Note: the PDK is modified. The flow below ran on IHP SG13G2 with a modified .lib file, in which the cells' delays, pin capacitances and power were randomly rescaled. The results are therefore not those of the original IHP SG13G2. The other PDK files (.lef, .gds, wire RC) are unchanged.

`config.mk`:
```
export PLATFORM = ihp-sg13g2
export DESIGN_NAME = mem_write_buffer
export DESIGN_NICKNAME = d
export VERILOG_FILES = /design/src/rtl/mem_write_buffer.sv
export SDC_FILE = /design/constraint.sdc
export NUM_CORES = 1
export LEC_CHECK = 0
export BUFFER_PORTS_ARGS = -buffer_cell sg13g2_buf_2
export CORE_MARGIN = 20
export CORE_UTILIZATION = 49
export DETAILED_ROUTE_END_ITERATION = 8
export LIB_FILES = /design/modified/sg13g2_stdcell_typ_1p20V_25C.lib
export PLACE_DENSITY = 0.79
export SYNTH_ARGS = -nofsm -noshare
export SYNTH_HDL_FRONTEND = slang
export SYNTH_SLANG_ARGS = --single-unit
```
`constraint.sdc`:
```
create_clock -name clk -period 3.17 [get_ports clk]
set_input_delay 0.1585 -clock clk [delete_from_list [all_inputs] [get_ports clk]]
set_output_delay 0.1585 -clock clk [all_outputs]
set_load 0.01 [all_outputs]
```
`src/rtl/mem_write_buffer.sv`:
```
// Posted-write buffer between a CPU port and a single-port memory.
// Writes are queued in a small FIFO and drained whenever memory is idle.
// Reads are forwarded from the youngest matching buffered write, or go to
// memory on a miss.
//
// state   | meaning
// --------+-------------------------------------------------------------
// IDLE    | accepting requests; draining FIFO head when memory is free
// RD_ADDR | read-miss address on mem_addr, held until mem_stall drops
// RD_WAIT | counting down memory read latency, then returning data
module mem_write_buffer #(
  parameter int DEPTH  = 4,
  parameter int RD_LAT = 1
) (
  input  logic        clk,
  input  logic        reset,
  input  logic        cpu_req,
  input  logic        cpu_we,
  input  logic [31:0] cpu_addr,
  input  logic [31:0] cpu_wdata,
  output logic        cpu_ready,
  output logic [31:0] cpu_rdata,
  output logic        cpu_rvalid,
  output logic [31:0] mem_addr,
  output logic        mem_wr,
  output logic [31:0] mem_wdata,
  input  logic [31:0] mem_rdata,
  input  logic        mem_stall
);

  localparam int PW = $clog2(DEPTH);
  localparam int CW = PW + 1;
  localparam int LW = (RD_LAT > 1) ? $clog2(RD_LAT) : 1;

  typedef enum logic [1:0] {IDLE, RD_ADDR, RD_WAIT} state_t;

  state_t          state_q, state_d;
  logic [PW-1:0]   wr_ptr_q, wr_ptr_d;
  logic [PW-1:0]   rd_ptr_q, rd_ptr_d;
  logic [CW-1:0]   count_q, count_d;
  logic [31:0]     rd_addr_q, rd_addr_d;
  logic [LW-1:0]   lat_cnt_q, lat_cnt_d;
  logic [31:0]     cpu_rdata_q, cpu_rdata_d;
  logic            cpu_rvalid_q, cpu_rvalid_d;
  logic [31:0]     mem_addr_q, mem_addr_d;
  logic            mem_wr_q, mem_wr_d;
  logic [31:0]     mem_wdata_q, mem_wdata_d;

  logic [31:0]     fifo_addr_q [DEPTH];
  logic [31:0]     fifo_data_q [DEPTH];

  logic            accept, push, rd_accept, rd_miss, pop;
  logic            hit;
  logic [31:0]     hit_data;
  logic [PW-1:0]   idx;

  assign cpu_ready  = (state_q == IDLE) && (count_q != CW'(DEPTH));
  assign accept     = cpu_req && cpu_ready;
  assign push       = accept && cpu_we;
  assign rd_accept  = accept && !cpu_we;
  assign rd_miss    = rd_accept && !hit;
  // A read miss owns the memory port at its accepting edge, so drain waits.
  assign pop        = (state_q == IDLE) && (count_q != '0) && !mem_stall && !rd_miss;

  assign cpu_rdata  = cpu_rdata_q;
  assign cpu_rvalid = cpu_rvalid_q;
  assign mem_addr   = mem_addr_q;
  assign mem_wr     = mem_wr_q;
  assign mem_wdata  = mem_wdata_q;

  // Search valid entries oldest to youngest so the youngest match wins.
  always_comb begin
    hit      = 1'b0;
    hit_data = '0;
    idx      = rd_ptr_q;
    for (int i = 0; i < DEPTH; i++) begin
      idx = rd_ptr_q + PW'(i);
      if ((CW'(i) < count_q) && (fifo_addr_q[idx] == cpu_addr)) begin
        hit      = 1'b1;
        hit_data = fifo_data_q[idx];
      end
    end
  end

  // Next-state, FIFO bookkeeping and registered output values.
  always_comb begin
    state_d      = state_q;
    wr_ptr_d     = wr_ptr_q;
    rd_ptr_d     = rd_ptr_q;
    count_d      = count_q;
    rd_addr_d    = rd_addr_q;
    lat_cnt_d    = lat_cnt_q;
    cpu_rdata_d  = cpu_rdata_q;
    cpu_rvalid_d = 1'b0;
    mem_addr_d   = mem_addr_q;
    mem_wr_d     = 1'b0;
    mem_wdata_d  = mem_wdata_q;

    case (state_q)
      IDLE: begin
        if (rd_accept && hit) begin
          cpu_rdata_d  = hit_data;
          cpu_rvalid_d = 1'b1;
        end else if (rd_miss) begin
          rd_addr_d  = cpu_addr;
          mem_addr_d = cpu_addr;
          state_d    = RD_ADDR;
        end
        if (pop) begin
          mem_wr_d    = 1'b1;
          mem_addr_d  = fifo_addr_q[rd_ptr_q];
          mem_wdata_d = fifo_data_q[rd_ptr_q];
        end
      end
      RD_ADDR: begin
        mem_addr_d = rd_addr_q;
        if (!mem_stall) begin
          lat_cnt_d = LW'(RD_LAT - 1);
          state_d   = RD_WAIT;
        end
      end
      RD_WAIT: begin
        if (lat_cnt_q == '0) begin
          cpu_rdata_d  = mem_rdata;
          cpu_rvalid_d = 1'b1;
          state_d      = IDLE;
        end else begin
          lat_cnt_d = lat_cnt_q - LW'(1);
        end
      end
      default: state_d = IDLE;
    endcase

    if (push) wr_ptr_d = wr_ptr_q + PW'(1);
    if (pop)  rd_ptr_d = rd_ptr_q + PW'(1);
    case ({push, pop})
      2'b10:   count_d = count_q + CW'(1);
      2'b01:   count_d = count_q - CW'(1);
      default: count_d = count_q;
    endcase
  end

  // Control and output registers with synchronous reset.
  always_ff @(posedge clk) begin
    if (reset) begin
      state_q      <= IDLE;
      wr_ptr_q     <= '0;
      rd_ptr_q     <= '0;
      count_q      <= '0;
      rd_addr_q    <= '0;
      lat_cnt_q    <= '0;
      cpu_rdata_q  <= '0;
      cpu_rvalid_q <= 1'b0;
      mem_addr_q   <= '0;
      mem_wr_q     <= 1'b0;
      mem_wdata_q  <= '0;
    end else begin
      state_q      <= state_d;
      wr_ptr_q     <= wr_ptr_d;
      rd_ptr_q     <= rd_ptr_d;
      count_q      <= count_d;
      rd_addr_q    <= rd_addr_d;
      lat_cnt_q    <= lat_cnt_d;
      cpu_rdata_q  <= cpu_rdata_d;
      cpu_rvalid_q <= cpu_rvalid_d;
      mem_addr_q   <= mem_addr_d;
      mem_wr_q     <= mem_wr_d;
      mem_wdata_q  <= mem_wdata_d;
    end
  end

  // FIFO storage; contents are only meaningful under count_q, so no reset.
  always_ff @(posedge clk) begin
    if (push) begin
      fifo_addr_q[wr_ptr_q] <= cpu_addr;
      fifo_data_q[wr_ptr_q] <= cpu_wdata;
    end
  end

endmodule
```
`ihp-sg13g2_excerpts/config.mk`:
```
# Some lines of ihp-sg13g2/config.mk
# A value set with ?= is a default, which the design's own settings replace.
export DONT_USE_CELLS += \
sg13g2_lgcp_1 \
sg13g2_sighold \
sg13g2_slgcp_1 \
sg13g2_dfrbp_2
export IO_PLACER_V ?= Metal2
export IO_PLACER_H ?= Metal3
export CORE_MARGIN ?= 17.5
export PLACE_DENSITY ?= 0.65
export MIN_ROUTING_LAYER    ?= Metal2
export MAX_ROUTING_LAYER    ?= Metal5
```
`ihp-sg13g2_excerpts/tech.lef`:
```
# Some lines of ihp-sg13g2/lef/sg13g2_tech.lef
LAYER Metal1
  TYPE ROUTING ;
  DIRECTION HORIZONTAL ;
  PITCH 0.42 ;
  WIDTH 0.16 ;
END Metal1
LAYER Metal2
  TYPE ROUTING ;
  DIRECTION VERTICAL ;
  PITCH 0.48 ;
  WIDTH 0.20 ;
END Metal2
LAYER Metal3
  TYPE ROUTING ;
  DIRECTION HORIZONTAL ;
  PITCH 0.42 ;
  WIDTH 0.20 ;
END Metal3
LAYER Metal4
  TYPE ROUTING ;
  DIRECTION VERTICAL ;
  PITCH 0.48 ;
  WIDTH 0.20 ;
END Metal4
LAYER Metal5
  TYPE ROUTING ;
  DIRECTION HORIZONTAL ;
  PITCH 0.42 ;
  WIDTH 0.20 ;
END Metal5
# Some lines of ihp-sg13g2/lef/sg13g2_stdcell.lef
SITE CoreSite
  CLASS CORE ;
  SIZE 0.48 BY 3.78 ;
END CoreSite
```
`ihp-sg13g2_excerpts/setRC.tcl`:
```
# Some lines of ihp-sg13g2/setRC.tcl
# kohm/um and pF/um, for estimates until the routed wires are extracted.
set_layer_rc -layer Metal2 -resistance 2.53519E-03 -capacitance 1.69121E-04
set_layer_rc -layer Metal3 -resistance 1.54329E-03 -capacitance 1.82832E-04
set_layer_rc -layer Metal4 -resistance 6.31424E-04 -capacitance 1.66454E-04
set_layer_rc -layer Metal5 -resistance 6.84051E-04 -capacitance 8.57431E-05
set_wire_rc -signal -resistance 2.07259E-03 -capacitance 1.73072E-04
set_wire_rc -clock -resistance 2.48603E-03 -capacitance 1.44812E-04
```
`ihp-sg13g2_excerpts/modified/cells.lib`:
```
/* modified .lib: these are not the original PDK's values */
/* An excerpt, not the whole library; the values are the modified ones that the flow read. Cells:
   for some kinds of gate, the type with the most total area after synthesis of the first run. It
   also covers part of the worst setup path after synthesis of the first run. Some of that path's
   arcs have their delay table, with only the index points near the path's slews and loads. Of an
   arc's conditions, only those that set its delay on the path are kept. The other tables are
   samples, cut to their first index points. Other cells, attributes and tables are omitted. */
/* /design/modified/sg13g2_stdcell_typ_1p20V_25C.lib (modified) */
library (sg13g2_stdcell_typ_1p20V_25C) {
  delay_model : table_lookup;
  capacitive_load_unit (1,pf);
  leakage_power_unit : "1pW";
  time_unit : "1ns";
  voltage_unit : "1V";
  nom_voltage : 1.2;
  power_lut_template (POWER_7x7ds1) {
    variable_1 : input_transition_time;
    variable_2 : total_output_net_capacitance;
  }
  lu_table_template (TIMING_DELAY_7x7ds1) {
    variable_1 : input_net_transition;
    variable_2 : total_output_net_capacitance;
  }
  power_lut_template (passive_POWER_7x1ds1) {
    variable_1 : input_transition_time;
  }
  cell (sg13g2_a21oi_1) {
    area : 9.072;
    cell_leakage_power : 164.847;
    pin (Y) {
      direction : "output";
      function : "!((A1*A2)+B1)";
      max_capacitance : 0.3;
    }
    pin (A1) {
      direction : "input";
      capacitance : 0.0036167;
      rise_capacitance : 0.0035831;
      fall_capacitance : 0.0036503;
    }
    pin (A2) {
      direction : "input";
      capacitance : 0.00365939;
      rise_capacitance : 0.00371498;
      fall_capacitance : 0.00360379;
    }
    pin (B1) {
      direction : "input";
      capacitance : 0.00345395;
      rise_capacitance : 0.00353856;
      fall_capacitance : 0.00336935;
    }
  }
  cell (sg13g2_a221oi_1) {
    area : 14.5152;
    pin (Y) {
      direction : "output";
      function : "!((A1*A2)+(B1*B2)+C1)";
      max_capacitance : 0.3;
      timing () {
        related_pin : "B2";
        timing_sense : negative_unate;
        timing_type : combinational;
        when : "(A1 * !A2 * B1 * !C1)";
        cell_fall (TIMING_DELAY_7x7ds1) {
          index_1 ("0.0186, 0.0966");
          index_2 ("0.001, 0.0234");
          values ( \
            "0.0498867, 0.144557", \
            "0.0800068, 0.18212" \
          );
        }
      }
    }
    pin (A1) {
      direction : "input";
      capacitance : 0.00355986;
      rise_capacitance : 0.0035295;
      fall_capacitance : 0.00359022;
    }
    pin (A2) {
      direction : "input";
      capacitance : 0.00360296;
      rise_capacitance : 0.00366091;
      fall_capacitance : 0.00354503;
    }
    pin (B1) {
      direction : "input";
      capacitance : 0.00350944;
      rise_capacitance : 0.00349945;
      fall_capacitance : 0.00351942;
    }
    pin (B2) {
      direction : "input";
      capacitance : 0.00362471;
      rise_capacitance : 0.0037023;
      fall_capacitance : 0.00354713;
    }
    pin (C1) {
      direction : "input";
      capacitance : 0.00342708;
      rise_capacitance : 0.00352004;
      fall_capacitance : 0.00333412;
    }
  }
  cell (sg13g2_and2_1) {
    area : 9.072;
    cell_leakage_power : 246.322;
    pin (X) {
      direction : "output";
      function : "(A*B)";
      max_capacitance : 0.3;
      timing () {
        related_pin : "A";
        timing_sense : positive_unate;
        timing_type : combinational;
        cell_rise (TIMING_DELAY_7x7ds1) {
          index_1 ("0.0186, 0.0966, 0.174");
          index_2 ("0.001, 0.0234");
          values ( \
            "0.0464082, 0.0945574", \
            "0.068941, 0.117772", \
            "0.0837277, 0.133136" \
          );
        }
      }
    }
    pin (A) {
      direction : "input";
      capacitance : 0.00289852;
      rise_capacitance : 0.00290058;
      fall_capacitance : 0.00289644;
    }
    pin (B) {
      direction : "input";
      capacitance : 0.00289118;
      rise_capacitance : 0.00295203;
      fall_capacitance : 0.00283032;
    }
  }
  cell (sg13g2_buf_1) {
    area : 7.2576;
    cell_leakage_power : 225.047;
    pin (X) {
      direction : "output";
      function : "A";
      max_capacitance : 0.3;
    }
    pin (A) {
      direction : "input";
      capacitance : 0.00242183;
      rise_capacitance : 0.00245322;
      fall_capacitance : 0.00239043;
    }
  }
  cell (sg13g2_buf_16) {
    area : 45.36;
    pin (X) {
      direction : "output";
      function : "A";
      max_capacitance : 4.8;
      timing () {
        related_pin : "A";
        timing_sense : positive_unate;
        timing_type : combinational;
        cell_fall (TIMING_DELAY_7x7ds1) {
          index_1 ("0.0186, 0.0966");
          index_2 ("0.001, 0.3744, 0.624");
          values ( \
            "0.0486046, 0.0997612, 0.12729", \
            "0.0771209, 0.129274, 0.156735" \
          );
        }
      }
    }
    pin (A) {
      direction : "input";
      capacitance : 0.0182434;
      rise_capacitance : 0.0185493;
      fall_capacitance : 0.0179375;
    }
  }
  cell (sg13g2_dfrbpq_1) {
    area : 48.9888;
    cell_leakage_power : 730.038;
    pin (Q) {
      direction : "output";
      function : "IQ";
      max_capacitance : 0.3;
      timing () {
        related_pin : "CLK";
        timing_sense : non_unate;
        timing_type : rising_edge;
        cell_rise (TIMING_DELAY_7x7ds1) {
          index_1 ("0.0186, 0.0966");
          index_2 ("0.001, 0.0234");
          values ( \
            "0.200079, 0.283592", \
            "0.24817, 0.332419" \
          );
        }
      }
    }
    pin (CLK) {
      direction : "input";
      capacitance : 0.00296356;
      rise_capacitance : 0.0031772;
      fall_capacitance : 0.0027143;
      internal_power () {
        rise_power (passive_POWER_7x1ds1) {
          index_1 ("0.0186, 0.0966");
          values ( \
            "0.015576, 0.0150313" \
          );
        }
      }
    }
    pin (D) {
      direction : "input";
      capacitance : 0.00151899;
      rise_capacitance : 0.0015082;
      fall_capacitance : 0.0015298;
    }
    pin (RESET_B) {
      direction : "input";
      capacitance : 0.00544273;
      rise_capacitance : 0.00545335;
      fall_capacitance : 0.00543387;
    }
    ff (IQ,IQN) {
      clear : "RESET_B'";
      clocked_on : "CLK";
      next_state : "D";
    }
  }
  cell (sg13g2_inv_1) {
    area : 5.4432;
    cell_leakage_power : 68.0435;
    pin (Y) {
      direction : "output";
      function : "!(A)";
      max_capacitance : 0.3;
      timing () {
        related_pin : "A";
        timing_sense : negative_unate;
        timing_type : combinational;
        cell_rise (TIMING_DELAY_7x7ds1) {
          index_1 ("0.0186, 0.0966, 0.174");
          index_2 ("0.001, 0.0234");
          values ( \
            "0.0248833, 0.102725", \
            "0.0481984, 0.154129", \
            "0.0598458, 0.194846" \
          );
        }
      }
    }
    pin (A) {
      direction : "input";
      capacitance : 0.00263805;
      rise_capacitance : 0.00268566;
      fall_capacitance : 0.00259045;
    }
  }
  cell (sg13g2_mux2_1) {
    area : 18.144;
    cell_leakage_power : 344.875;
    pin (X) {
      direction : "output";
      function : "(!S*A0)+(S*A1)";
      max_capacitance : 0.3;
      internal_power () {
        related_pin : "S";
        rise_power (POWER_7x7ds1) {
          index_1 ("0.0186, 0.0966, 0.174");
          index_2 ("0.001, 0.0234");
          values ( \
            "0.0124352, 0.0129566", \
            "0.01231, 0.012805", \
            "0.0122673, 0.0126653" \
          );
        }
      }
    }
    pin (A0) {
      direction : "input";
      capacitance : 0.00308641;
      rise_capacitance : 0.00313354;
      fall_capacitance : 0.00303927;
    }
    pin (A1) {
      direction : "input";
      capacitance : 0.00320192;
      rise_capacitance : 0.00324886;
      fall_capacitance : 0.00315498;
    }
    pin (S) {
      direction : "input";
      capacitance : 0.00560584;
      rise_capacitance : 0.00565721;
      fall_capacitance : 0.00555447;
    }
  }
  cell (sg13g2_mux4_1) {
    area : 38.1024;
    pin (X) {
      direction : "output";
      function : "(A0*(!S0*!S1))+(A1*(S0*!S1))+(A2*(!S0*S1))+(A3*(S0*S1))";
      max_capacitance : 0.3;
      timing () {
        related_pin : "S0";
        timing_sense : negative_unate;
        timing_type : combinational;
        when : "(A2 * !A3 * S1)";
        cell_fall (TIMING_DELAY_7x7ds1) {
          index_1 ("0.0186, 0.0966");
          index_2 ("0.001, 0.0234");
          values ( \
            "0.132488, 0.18753", \
            "0.159411, 0.214357" \
          );
        }
      }
    }
    pin (A0) {
      direction : "input";
      capacitance : 0.00308846;
      rise_capacitance : 0.00313673;
      fall_capacitance : 0.0030402;
    }
    pin (A1) {
      direction : "input";
      capacitance : 0.00306331;
      rise_capacitance : 0.00310861;
      fall_capacitance : 0.00301802;
    }
    pin (A2) {
      direction : "input";
      capacitance : 0.00308697;
      rise_capacitance : 0.00313331;
      fall_capacitance : 0.00304062;
    }
    pin (A3) {
      direction : "input";
      capacitance : 0.00315552;
      rise_capacitance : 0.00320056;
      fall_capacitance : 0.00311046;
    }
    pin (S0) {
      direction : "input";
      capacitance : 0.00915615;
      rise_capacitance : 0.010912;
      fall_capacitance : 0.00740026;
    }
    pin (S1) {
      direction : "input";
      capacitance : 0.00557004;
      rise_capacitance : 0.00563136;
      fall_capacitance : 0.00550871;
    }
  }
  cell (sg13g2_nand2_1) {
    area : 7.2576;
    cell_leakage_power : 138.118;
    pin (Y) {
      direction : "output";
      function : "!(A*B)";
      max_capacitance : 0.3;
      internal_power () {
        related_pin : "B";
        rise_power (POWER_7x7ds1) {
          index_1 ("0.0186, 0.0966");
          index_2 ("0.001, 0.0234");
          values ( \
            "0.0017647, 0.00189817", \
            "0.00162669, 0.00177502" \
          );
        }
      }
    }
    pin (A) {
      direction : "input";
      capacitance : 0.00285707;
      rise_capacitance : 0.00289836;
      fall_capacitance : 0.00281578;
    }
    pin (B) {
      direction : "input";
      capacitance : 0.00294834;
      rise_capacitance : 0.00306507;
      fall_capacitance : 0.0028316;
    }
  }
  cell (sg13g2_nand4_1) {
    area : 10.8864;
    pin (Y) {
      direction : "output";
      function : "!(A*B*C*D)";
      max_capacitance : 0.3;
      timing () {
        related_pin : "D";
        timing_sense : negative_unate;
        timing_type : combinational;
        cell_fall (TIMING_DELAY_7x7ds1) {
          index_1 ("0.0186, 0.0966");
          index_2 ("0.001, 0.0234, 0.039");
          values ( \
            "0.0622172, 0.195667, 0.287579", \
            "0.0815955, 0.217489, 0.309671" \
          );
        }
      }
    }
    pin (A) {
      direction : "input";
      capacitance : 0.00284232;
      rise_capacitance : 0.00287345;
      fall_capacitance : 0.00281118;
    }
    pin (B) {
      direction : "input";
      capacitance : 0.00298024;
      rise_capacitance : 0.00307591;
      fall_capacitance : 0.00288455;
    }
    pin (C) {
      direction : "input";
      capacitance : 0.00299878;
      rise_capacitance : 0.00310704;
      fall_capacitance : 0.00289052;
    }
    pin (D) {
      direction : "input";
      capacitance : 0.00296935;
      rise_capacitance : 0.00309006;
      fall_capacitance : 0.00284865;
    }
  }
  cell (sg13g2_nor2_1) {
    area : 7.2576;
    cell_leakage_power : 76.2896;
    pin (Y) {
      direction : "output";
      function : "!(A+B)";
      max_capacitance : 0.3;
    }
    pin (A) {
      direction : "input";
      capacitance : 0.00389207;
      rise_capacitance : 0.00385559;
      fall_capacitance : 0.00392855;
    }
    pin (B) {
      direction : "input";
      capacitance : 0.0037364;
      rise_capacitance : 0.00383075;
      fall_capacitance : 0.00364204;
    }
  }
  cell (sg13g2_nor3_2) {
    area : 16.3296;
    pin (Y) {
      direction : "output";
      function : "!(A+B+C)";
      max_capacitance : 0.6;
      timing () {
        related_pin : "A";
        timing_sense : negative_unate;
        timing_type : combinational;
        cell_rise (TIMING_DELAY_7x7ds1) {
          index_1 ("0.0186, 0.0966, 0.174");
          index_2 ("0.001, 0.0468, 0.078");
          values ( \
            "0.064933, 0.255297, 0.383001", \
            "0.0882481, 0.28074, 0.408906", \
            "0.102091, 0.300955, 0.429159" \
          );
        }
      }
    }
    pin (A) {
      direction : "input";
      capacitance : 0.0073724;
      rise_capacitance : 0.0072882;
      fall_capacitance : 0.0074566;
    }
    pin (B) {
      direction : "input";
      capacitance : 0.0073623;
      rise_capacitance : 0.00736019;
      fall_capacitance : 0.0073644;
    }
    pin (C) {
      direction : "input";
      capacitance : 0.00713197;
      rise_capacitance : 0.00735123;
      fall_capacitance : 0.00691269;
    }
  }
  cell (sg13g2_o21ai_1) {
    area : 9.072;
    cell_leakage_power : 243.149;
    pin (Y) {
      direction : "output";
      function : "!((A1+A2)*B1)";
      max_capacitance : 0.3;
      timing () {
        related_pin : "B1";
        timing_sense : negative_unate;
        timing_type : combinational;
        when : "(!A1 * A2)";
        cell_fall (TIMING_DELAY_7x7ds1) {
          index_1 ("0.0186, 0.0966, 0.174");
          index_2 ("0.001, 0.0234");
          values ( \
            "0.0363337, 0.149251", \
            "0.0610693, 0.196237", \
            "0.0742042, 0.236403" \
          );
        }
      }
    }
    pin (A1) {
      direction : "input";
      capacitance : 0.00438302;
      rise_capacitance : 0.00450343;
      fall_capacitance : 0.0042626;
    }
    pin (A2) {
      direction : "input";
      capacitance : 0.00434278;
      rise_capacitance : 0.0045858;
      fall_capacitance : 0.00409976;
    }
    pin (B1) {
      direction : "input";
      capacitance : 0.00417252;
      rise_capacitance : 0.00428951;
      fall_capacitance : 0.00405553;
    }
  }
  cell (sg13g2_or3_1) {
    area : 12.7008;
    cell_leakage_power : 137.773;
    pin (X) {
      direction : "output";
      function : "(A+B+C)";
      max_capacitance : 0.3;
      timing () {
        related_pin : "B";
        timing_sense : positive_unate;
        timing_type : combinational;
        cell_fall (TIMING_DELAY_7x7ds1) {
          index_1 ("0.0186, 0.0966");
          index_2 ("0.001, 0.0234, 0.039");
          values ( \
            "0.121702, 0.192939, 0.228886", \
            "0.148458, 0.219951, 0.256285" \
          );
        }
      }
    }
    pin (A) {
      direction : "input";
      capacitance : 0.00326873;
      rise_capacitance : 0.00328206;
      fall_capacitance : 0.00325541;
    }
    pin (B) {
      direction : "input";
      capacitance : 0.00318481;
      rise_capacitance : 0.00323112;
      fall_capacitance : 0.00313851;
    }
    pin (C) {
      direction : "input";
      capacitance : 0.00302788;
      rise_capacitance : 0.00314923;
      fall_capacitance : 0.00290654;
    }
  }
  cell (sg13g2_tiehi) {
    area : 7.2576;
    cell_leakage_power : 75.4859;
    pin (L_HI) {
      direction : "output";
      function : "1";
    }
  }
  cell (sg13g2_xnor2_1) {
    area : 14.5152;
    cell_leakage_power : 229.825;
    pin (Y) {
      direction : "output";
      function : "!(A^B)";
      max_capacitance : 0.3;
    }
    pin (A) {
      direction : "input";
      capacitance : 0.00640884;
      rise_capacitance : 0.00644668;
      fall_capacitance : 0.006371;
    }
    pin (B) {
      direction : "input";
      capacitance : 0.00580067;
      rise_capacitance : 0.00582496;
      fall_capacitance : 0.00577639;
    }
  }
  cell (sg13g2_xor2_1) {
    area : 14.5152;
    pin (X) {
      direction : "output";
      function : "(A^B)";
      max_capacitance : 0.3;
      timing () {
        related_pin : "B";
        timing_sense : positive_unate;
        timing_type : combinational;
        when : "!A";
        cell_fall (TIMING_DELAY_7x7ds1) {
          index_1 ("0.0186, 0.0966, 0.174");
          index_2 ("0.001, 0.0234");
          values ( \
            "0.0623427, 0.109245", \
            "0.0863771, 0.134391", \
            "0.102743, 0.151966" \
          );
        }
      }
    }
    pin (A) {
      direction : "input";
      capacitance : 0.00654961;
      rise_capacitance : 0.00662756;
      fall_capacitance : 0.00647164;
    }
    pin (B) {
      direction : "input";
      capacitance : 0.0058546;
      rise_capacitance : 0.00594712;
      fall_capacitance : 0.00576207;
    }
  }
}
```
# results with the modified .lib
# The excerpt's cells in the synthesized netlist of the first run

Cells by type:

| cell                          | number | area of all instances (µm²) |
|---|---|---|
| dfrbpq_1                      | 397    | 19,448.6 |
| mux2_1                        | 362    | 6,568.1 |
| mux4_1                        | 151    | 5,753.5 |
| nand2_1                       | 229    | 1,662.0 |
| a21oi_1                       | 181    | 1,642.0 |
| buf_1                         | 193    | 1,400.7 |
| xnor2_1                       | 92     | 1,335.4 |
| o21ai_1                       | 137    | 1,242.9 |
| nor2_1                        | 105    | 762.0 |
| buf_16                        | 15     | 680.4 |
| a221oi_1                      | 37     | 537.1 |
| or3_1                         | 36     | 457.2 |
| and2_1                        | 42     | 381.0 |
| inv_1                         | 56     | 304.8 |
| nand4_1                       | 26     | 283.0 |
| xor2_1                        | 12     | 174.2 |
| nor3_2                        | 2      | 32.7 |
| tiehi                         | 1      | 7.3 |
| types not in the excerpt (22) | 495    | 5,783.9 |
| total                         | 2,569  | 48,456.8 |

# Worst setup path after synthesis of the first run, arc by arc

Ideal clock, no wire load.

Path type: register -> register
Launch clock arrival: 0.0000 ns

Arcs:

| cell     | pins     | transitions  | input transition (ns) | fanout | load capacitance (pF) | arc delay (ns) |
|---|---|---|---|---|---|---|
| dfrbpq_1 | CLK to Q | rise to rise | 0.0000                | 2      | 0.0212                | 0.2639 |
| buf_16   | A to X   | rise to rise | 0.1214                | 10     | 0.1244                | 0.0974 |
| buf_16   | A to X   | rise to rise | 0.0372                | 10     | 0.1075                | 0.0663 |
| mux4_1   | S0 to X  | rise to fall | 0.0316                | 1      | 0.0058                | 0.1487 |
| xor2_1   | B to X   | fall to fall | 0.0319                | 1      | 0.0075                | 0.0800 |
| nor3_2   | A to Y   | fall to rise | 0.0579                | 1      | 0.0031                | 0.0854 |
| nand4_1  | D to Y   | rise to fall | 0.0566                | 2      | 0.0066                | 0.1054 |
| a21o_2   | B1 to X  | fall to fall | 0.0859                | 2      | 0.0105                | 0.1613 |
| or3_1    | B to X   | fall to fall | 0.0424                | 1      | 0.0090                | 0.1554 |
| buf_8    | A to X   | fall to fall | 0.0499                | 7      | 0.0214                | 0.0656 |
| nand4_1  | B to Y   | fall to rise | 0.0190                | 3      | 0.0105                | 0.0437 |
| a221oi_1 | B2 to Y  | rise to fall | 0.0510                | 1      | 0.0038                | 0.0746 |
| buf_4    | A to X   | fall to fall | 0.0814                | 5      | 0.0608                | 0.1036 |
| buf_16   | A to X   | fall to fall | 0.0470                | 10     | 0.0348                | 0.0636 |
| a22oi_1  | B1 to Y  | fall to rise | 0.0180                | 1      | 0.0043                | 0.0762 |
| o21ai_1  | B1 to Y  | rise to fall | 0.0760                | 1      | 0.0015                | 0.0576 |

Arrival time: 1.6487 ns
Required time: 3.0072 ns
Slack: 1.3585 ns

# results with the modified .lib
==> results of run 1 <==
## report_power, final
| part | internal [mW] | switching (mW) |
|---|---|---|
| combinational | 4.58 | 3.37 |
| clock | 3.73 | 1.66 |
| sequential | 12.5 | 1.17 |
| total | 20.8 | 6.19 |
## worst max-delay path, delay by kind of cell, from the launching register on
| family | cells | cell delay (ps) |
|---|---|---|
| flops | 1 | 270 |
| buf+inv | 6 | 980 |
| mux | 1 | 210 |
| xor+xnor | 1 | 100 |
| compound gates | 3 | 290 |
| simple gates | 5 | 770 |
## metrics by stage
stage | cells | cell area [sq um]
final | 3177 | 54100
after global routing | 3177 | 54100
after CTS | 3177 | 54100
after detailed placement | 3111 | 51100
after global placement | 3111 | 51100
after floorplan | 2965 | 51300
## cell families (layout without fill, tap and decap cells)
kind of cell	after synthesis	count (layout)	synth area share, %
compound gates	420	420	8.55
other cells	1	397	0.0150
xor+xnor	104	104	3.12
flops	397	397	40.1
simple gates	713	713	13.0
buf+inv	418	630	9.68
mux	516	516	25.6
## sequential cells by signal (all words and copies together), names as in the netlist, 3 cells and up, named ones only
name	count
mem_addr	32
rd_addr_q	32
cpu_rdata	32
fifo_addr_q	128
count_q	3
mem_wdata	32
fifo_data_q	128
## per-layer routing
layer,vias to the layer above,part of all wire [%],track usage [%],wire (microns)
Metal1,10400,-,-,-
Metal2,9485,46,24.3,50000
Metal3,705,49,19.1,52900
Metal4,17,4.7,0.397,5050
Metal5,-,0.094,0,102
## cells in the mapped netlist (2+ instances only)
| cell | instances |
|---|---|
| a21o_1 | 6 |
| a21oi_1 | 181 |
| a221oi_1 | 37 |
| a22oi_1 | 58 |
| and2_1 | 42 |
| and3_1 | 8 |
| and4_1 | 5 |
| buf_1 | 193 |
| buf_16 | 15 |
| buf_2 | 51 |
| buf_4 | 39 |
| buf_8 | 49 |
| dfrbpq_1 | 397 |
| inv_1 | 56 |
| inv_2 | 12 |
| inv_4 | 3 |
| mux2_1 | 362 |
| mux2_2 | 3 |
| mux4_1 | 151 |
| nand2_1 | 229 |
| nand2b_1 | 78 |
| nand3_1 | 81 |
| nand3b_1 | 4 |
| nand4_1 | 26 |
| nor2_1 | 105 |
| nor2_2 | 21 |
| nor2b_1 | 24 |
| nor3_1 | 16 |
| nor3_2 | 2 |
| nor4_1 | 12 |
| nor4_2 | 5 |
| o21ai_1 | 137 |
| or2_1 | 13 |
| or3_1 | 36 |
| or4_1 | 5 |
| xnor2_1 | 92 |
| xor2_1 | 12 |
## cell type report
class                           instances  share of cell area, %
Multi-Input combinational cell       1753                   45.0
Sequential cell                       397                   36.0
Timing Repair Buffer                  493                   7.48
Clock buffer                           66                   5.49
Tie cell                              397                   5.33
Inverter                               71                  0.785
## final timing paths
path | startpoint | to | slack [ps] | depth (start not counted)
setup / recovery | rd_ptr_q[1] | mem_wdata[19] | 350 | 16
setup reg to reg | rd_ptr_q[1] | mem_wdata[19] | 350 | 16
hold / removal | mem_stall | state_q[1] | 100 | 2
hold reg to reg | rd_addr_q[11] | rd_addr_q[11] | 350 | 2
==> metrics.md, run 1 <==
| Metric | Value |
|---|---|
| Outcome | completed |
| Fillers | 5198 |
| Critical path peak fanout | 8 |
| Leak Pwr | ~4000 nW |
| Crit path launch type | flip-flop |
| Die height | roughly 350 microns |
| CTS Root Buffer Type | buf_16 |
| Max incr delay on CP | 390 ps |
| RePlAce Congestion | 0.557 |
| CP required | around 3200 ps |
| Total Power | 27.0 mW |
| Final core occ | between 50% and 60% |
| First-pass GRT wire length | approximately 160000 microns |
| Cts repair resizes | 0 |
| Drt wl/cell | 34.0 microns |
| Top cell by count, worst path | buf_1 |
| Max clock buf depth | 3 |
| Worst Hold Class | input port to flip-flop |
| Worst slew pin tran | 501 ps |
| DRC viols | 0 |
| Max Cap Violations | 0 |
| Cell Rows | 82 |
| Fraction of layout cells with a size suffix above 1 | a little over a tenth |
| Cell Chain, Critical Path | buf_1 -> buf_1 -> buf_1 -> mux4_1 -> xor2_1 -> nor3_2 -> nand4_1 -> a21oi_1 -> a22oi_1 -> nand4_1 -> nand2_2 -> buf_1 -> buf_4 -> buf_1 -> nand2_1 -> a21oi_1 |
| Mapped Area | 48500 sq um |
| Fmax achieved | 355 MHz |
| Starting Density | 49.8% |
| Clock skew | 10.4 ps |
| Share of the synthesized area in the top cell type | 40.1% |
| Slew Limit Fails | 0 |
| PwrDens | 499 nW/um^2 |
| RSZ-0062 raised after global routing | no |
| Clk Latency, worst-skew pair | between 200 and 250 ps |
| TritonCTS buffer count | 59 |
| Crit path arrival time | 2870 ps |
| Final hold slack | just over 100 ps |
| Core region area | between 90000 and 100000 sq um |
| Relative slew slack | 80.0% |
| Synth Area per Inst | around 19 sq um |
| Top FF cell, synth | dfrbpq_1 |
| Number of inserted diodes | 0 |
| Post-DP HPWL | 84700 microns |
| Post-synth top area cell | dfrbpq_1 |
| Crit end category | flip-flop |
| Seq/Total Area, Yosys | between 40% and 50% |
| I/O pin total | 200 |
| Post-place setup slack | 429 ps |
| Synth area leaders | dfrbpq_1, mux2_1, mux4_1 |
| Initial antenna violation count | 0 |
| Most frequent cells in the layout | dfrbpq_1, tiehi, mux2_1, buf_1, nand2_1 |
| Die Area | 126000 sq um |
| Largest net degree at the start of global routing | 9 |
| Fin worst setup slack | 350 ps |
| Initial DRC count | ~1200 |
| Setup CP Type | flip-flop to flip-flop |
| Final Hold Fails | 0 |
| Tap cells | 0 |
| Ys Warns | 1 |
| Clock-pin slew on the worst setup and hold paths | 20 ps |
| Total GRT Usage | 10.8% |
| CTS tree | done |
| Post-route ant nets | 0 |
| FF+latch count, synth | between 300 and 400 |
| Port Buffer Count | roughly 200 |
| Clk sink count | 397 |
| Crit share post-route | 89.0% |
| Total gr overflow | 0 |
| Netlist cell types | 40 |
| Final period demand of the worst path | 2820 ps |
| Area of the multi-input gates | 24300 sq um |
| # H-tree levels | 3 |
| WL final | between 100000 and 150000 microns |
| Slowest CP cell | nand4_1 |
| Setup violators final | 0 |
| Synthesis-to-finish area growth | 11.6% |
| Via count | a little over 20000 |
| 1st-pass router iterations | 5 |
| Die width | 354 microns |
| Max-fanout violation count | 0 |
| CTS Hold Buffers Added | 0 |
| Post-synthesis cell count | roughly 2600 |
| VDD IR max | 11500 uV |
| Vias in the first global route | 21100 |
| Fin nets | about 3300 |
| Setup bufs post-CTS | 0 |
| Via density | around 6.5 |
| FF/Latch Area | a little under 20000 sq um |
| Setup_tns | 0 ps |
No activity file was read; power rests on OpenSTA's default activity.
==> inputs of run 2 (changes only) <==
--- a/config.mk
+++ b/config.mk
@@ -5,12 +5,14 @@
 export SDC_FILE = /design/constraint.sdc
 export NUM_CORES = 1
 export LEC_CHECK = 0
-export BUFFER_PORTS_ARGS = -buffer_cell sg13g2_buf_2
+export CELL_PAD_IN_SITES_DETAIL_PLACEMENT = 1
+export CELL_PAD_IN_SITES_GLOBAL_PLACEMENT = 1
 export CORE_MARGIN = 20
 export CORE_UTILIZATION = 49
 export DETAILED_ROUTE_END_ITERATION = 8
+export DONT_BUFFER_PORTS = 1
 export LIB_FILES = /design/modified/sg13g2_stdcell_typ_1p20V_25C.lib
-export PLACE_DENSITY = 0.79
+export PLACE_DENSITY = 0.88
 export SYNTH_ARGS = -nofsm -noshare
 export SYNTH_HDL_FRONTEND = slang
 export SYNTH_SLANG_ARGS = --single-unit
# results with the modified .lib
==> metrics.md, run 2 (synthesis gave the netlist of run 1 again) <==
| Metric | Value |
|---|---|
| Clk sink count | 397 |
| Hold path depth | 1 |
| Final Hold Fails | 0 |
| Max clock buf depth | 3 |
| Port Buffer Count | 0 |
| Slew Limit Fails | 0 |
| Total GRT Usage | 12.6% |
| Flop pwr share | 51.1% |
| Post-DP HPWL | 95100 microns |
| Largest net degree at the start of global routing | 107 |
| Setup violators final | 0 |
| Drt wl/cell | 42.0 microns |
| Clock power frac | 19.9% |
| Post-route ant nets | 0 |
| Number of buffers and inverters on the critical path | 5 |
| Fin nets | 3111 |
| Initial antenna violation count | 0 |
| Via density | between 7 and 8 |
| Crit end category | flip-flop |
| Critical path peak fanout | 8 |
| Relative slew slack | between 70 and 80% |
| Crit path launch type | flip-flop |
| Initial DRC count | about 1500 |
| Leak Pwr | 3800 nW |
| Fraction of layout cells with a size suffix above 1 | under 10% |
| Switching share of power | between 20% and 30% |
| CTS Hold Buffers Added | 37 |
| Post-route design area | 53100 sq um |
| Clock skew | 7.94 ps |
| Synthesis-to-finish area growth | 9.56% |
| Max Cap Violations | 0 |
| PwrDens | 511 nW/um^2 |
| Family with the most delay on the worst path | simple AND/OR/NAND/NOR gates |
| Top cell by count, worst path | buf_2 |
| Internal cell power | 20.7 mW |
| Setup_tns | 0 ps |
| I/O pin total | 200 |
| RSZ-0062 raised after global routing | no |
| Clk Latency, worst-skew pair | 230 ps |
| Logic gate share of total power | between 20% and 30% |
| Die height | about 350 microns |
| Cell Rows | 82 |
| Clock-pin slew on the worst setup and hold paths | around 20 ps |
| RePlAce Congestion | 0.568 |
| Post-place setup slack | 346 ps |
| TritonCTS buffer count | 59 |
| Vias in the first global route | 21800 |
| Fin worst setup slack | 200 ps |
| Switch Pwr | about 6.5 mW |
| Max-fanout violation count | 0 |
| Cell Chain, Critical Path | buf_8 -> buf_2 -> buf_2 -> buf_1 -> mux4_1 -> xnor2_1 -> nand4_1 -> nor4_1 -> and4_1 -> a22oi_1 -> and4_1 -> nor2_2 -> buf_2 -> nand2_1 -> a21oi_1 |
| Outcome | completed |
| CP required | 3190 ps |
| Fillers | 6128 |
| Total Power | ~27 mW |
| Most frequent cells in the layout | dfrbpq_1, tiehi, mux2_1, buf_1, nand2_1 |
| WL final | 127000 microns |
| Die Area | 126000 sq um |
| 1st-pass router iterations | 5 |
| Worst slew pin tran | 572 ps |
| Via count | 21400 |
| Total gr overflow | 0 |
| Slowest CP cell | dfrbpq_1 |
| R2R Path End | mem_wdata[31] |
| Core region area | 97300 sq um |
| Number of inserted diodes | 0 |
| Fmax achieved | 337 MHz |
| DRC viols | 0 |
| Die width | roughly 350 microns |
| Worst Hold Class | input port to flip-flop |
| Crit share post-route | 93.7% |
| Final period demand of the worst path | 2970 ps |
| CTS tree | done |
| Tap cells | 0 |
| WHS Endpoint | mem_addr[31] |
| Starting Density | 49.8% |
| First-pass GRT wire length | 183000 microns |
| Worst r2r src | rd_ptr_q[0] |
| Crit path arrival time | 2990 ps |
| R2R cell count | 15 |
| Setup bufs post-CTS | 0 |
| Setup CP Type | flip-flop to flip-flop |
| # H-tree levels | 3 |
| Area after DPL | 49100 sq um |
| Max incr delay on CP | 350 ps |
| Cts repair resizes | 0 |
| R2R Setup Slk | 200 ps |
| Hold Crit Start | reset |
| CTS Root Buffer Type | buf_16 |
| Top Registers | fifo_addr_q: 128 flops, fifo_data_q: 128 flops |
| VDD IR max | 7330 uV |
[run 2: cell count changes in the layout (fill, tap and decap cells not counted)]
cell and delta:
buf_1 -26, dlygate4sd3_1 +61, buf_2 -196, buf_8 -1
[run 2: layout make-up]
cell class / instances / area (sq um) / area share, %
repair buffers: 331 / 3050 / 5.75
tie cells: 397 / 2880 / 5.43
clock buffers: 66 / 2970 / 5.60
multi-input cells: 1753 / 24300 / 45.8
flip-flops and latches: 397 / 19400 / 36.6
inverters: 71 / 425 / 0.800
[run 2: through the flow]
step | std cells | hold WS [ps] | utilization (%)
6_report | 3015 | 16.3 | 54.6
5_1_grt | 3015 | 1.94 | 54.6
4_1_cts | 2991 | 0.131 | 54.2
3_5_place_dp | 2888 | 236 | 50.5
3_3_place_gp | 2888 | 238 | 50.5
2_1_floorplan | 2965 | 269 | -
[run 2: worst max-delay path by stage]
stage / endpoint / startpoint / cells past startpoint / slack (ps)
after floorplan: cpu_rdata[0] / rd_ptr_q[1] / 15 / 1360
after global placement: flip-flop / rd_ptr_q[0] / 15 / 400
after detailed placement: mem_wdata[31] / rd_ptr_q[0] / 15 / 350
after CTS: mem_wdata[31] / rd_ptr_q[0] / 15 / 320
after global routing: mem_wdata[31] / rd_ptr_q[0] / 15 / 80
final: mem_wdata[31] / rd_ptr_q[0] / 15 / 200
[run 2: per-layer routing]
metal   global-route usage (%)  wire length, microns
Metal2                    30.1                 62300
Metal3                    20.6                 57400
Metal5                       0                   179
Metal4                   0.783                  6840
[run 2: power by group through the flow]
stage          clock network [mW]  logic (mW)  registers (mW)
2_1_floorplan                   0        7.22            13.0
6_report                     5.41        7.86            13.9
3_3_place_gp                    0        7.35            13.7
3_5_place_dp                    0        7.55            13.9
4_1_cts                      5.39        7.67            13.8
5_1_grt                      5.58        8.26            14.0
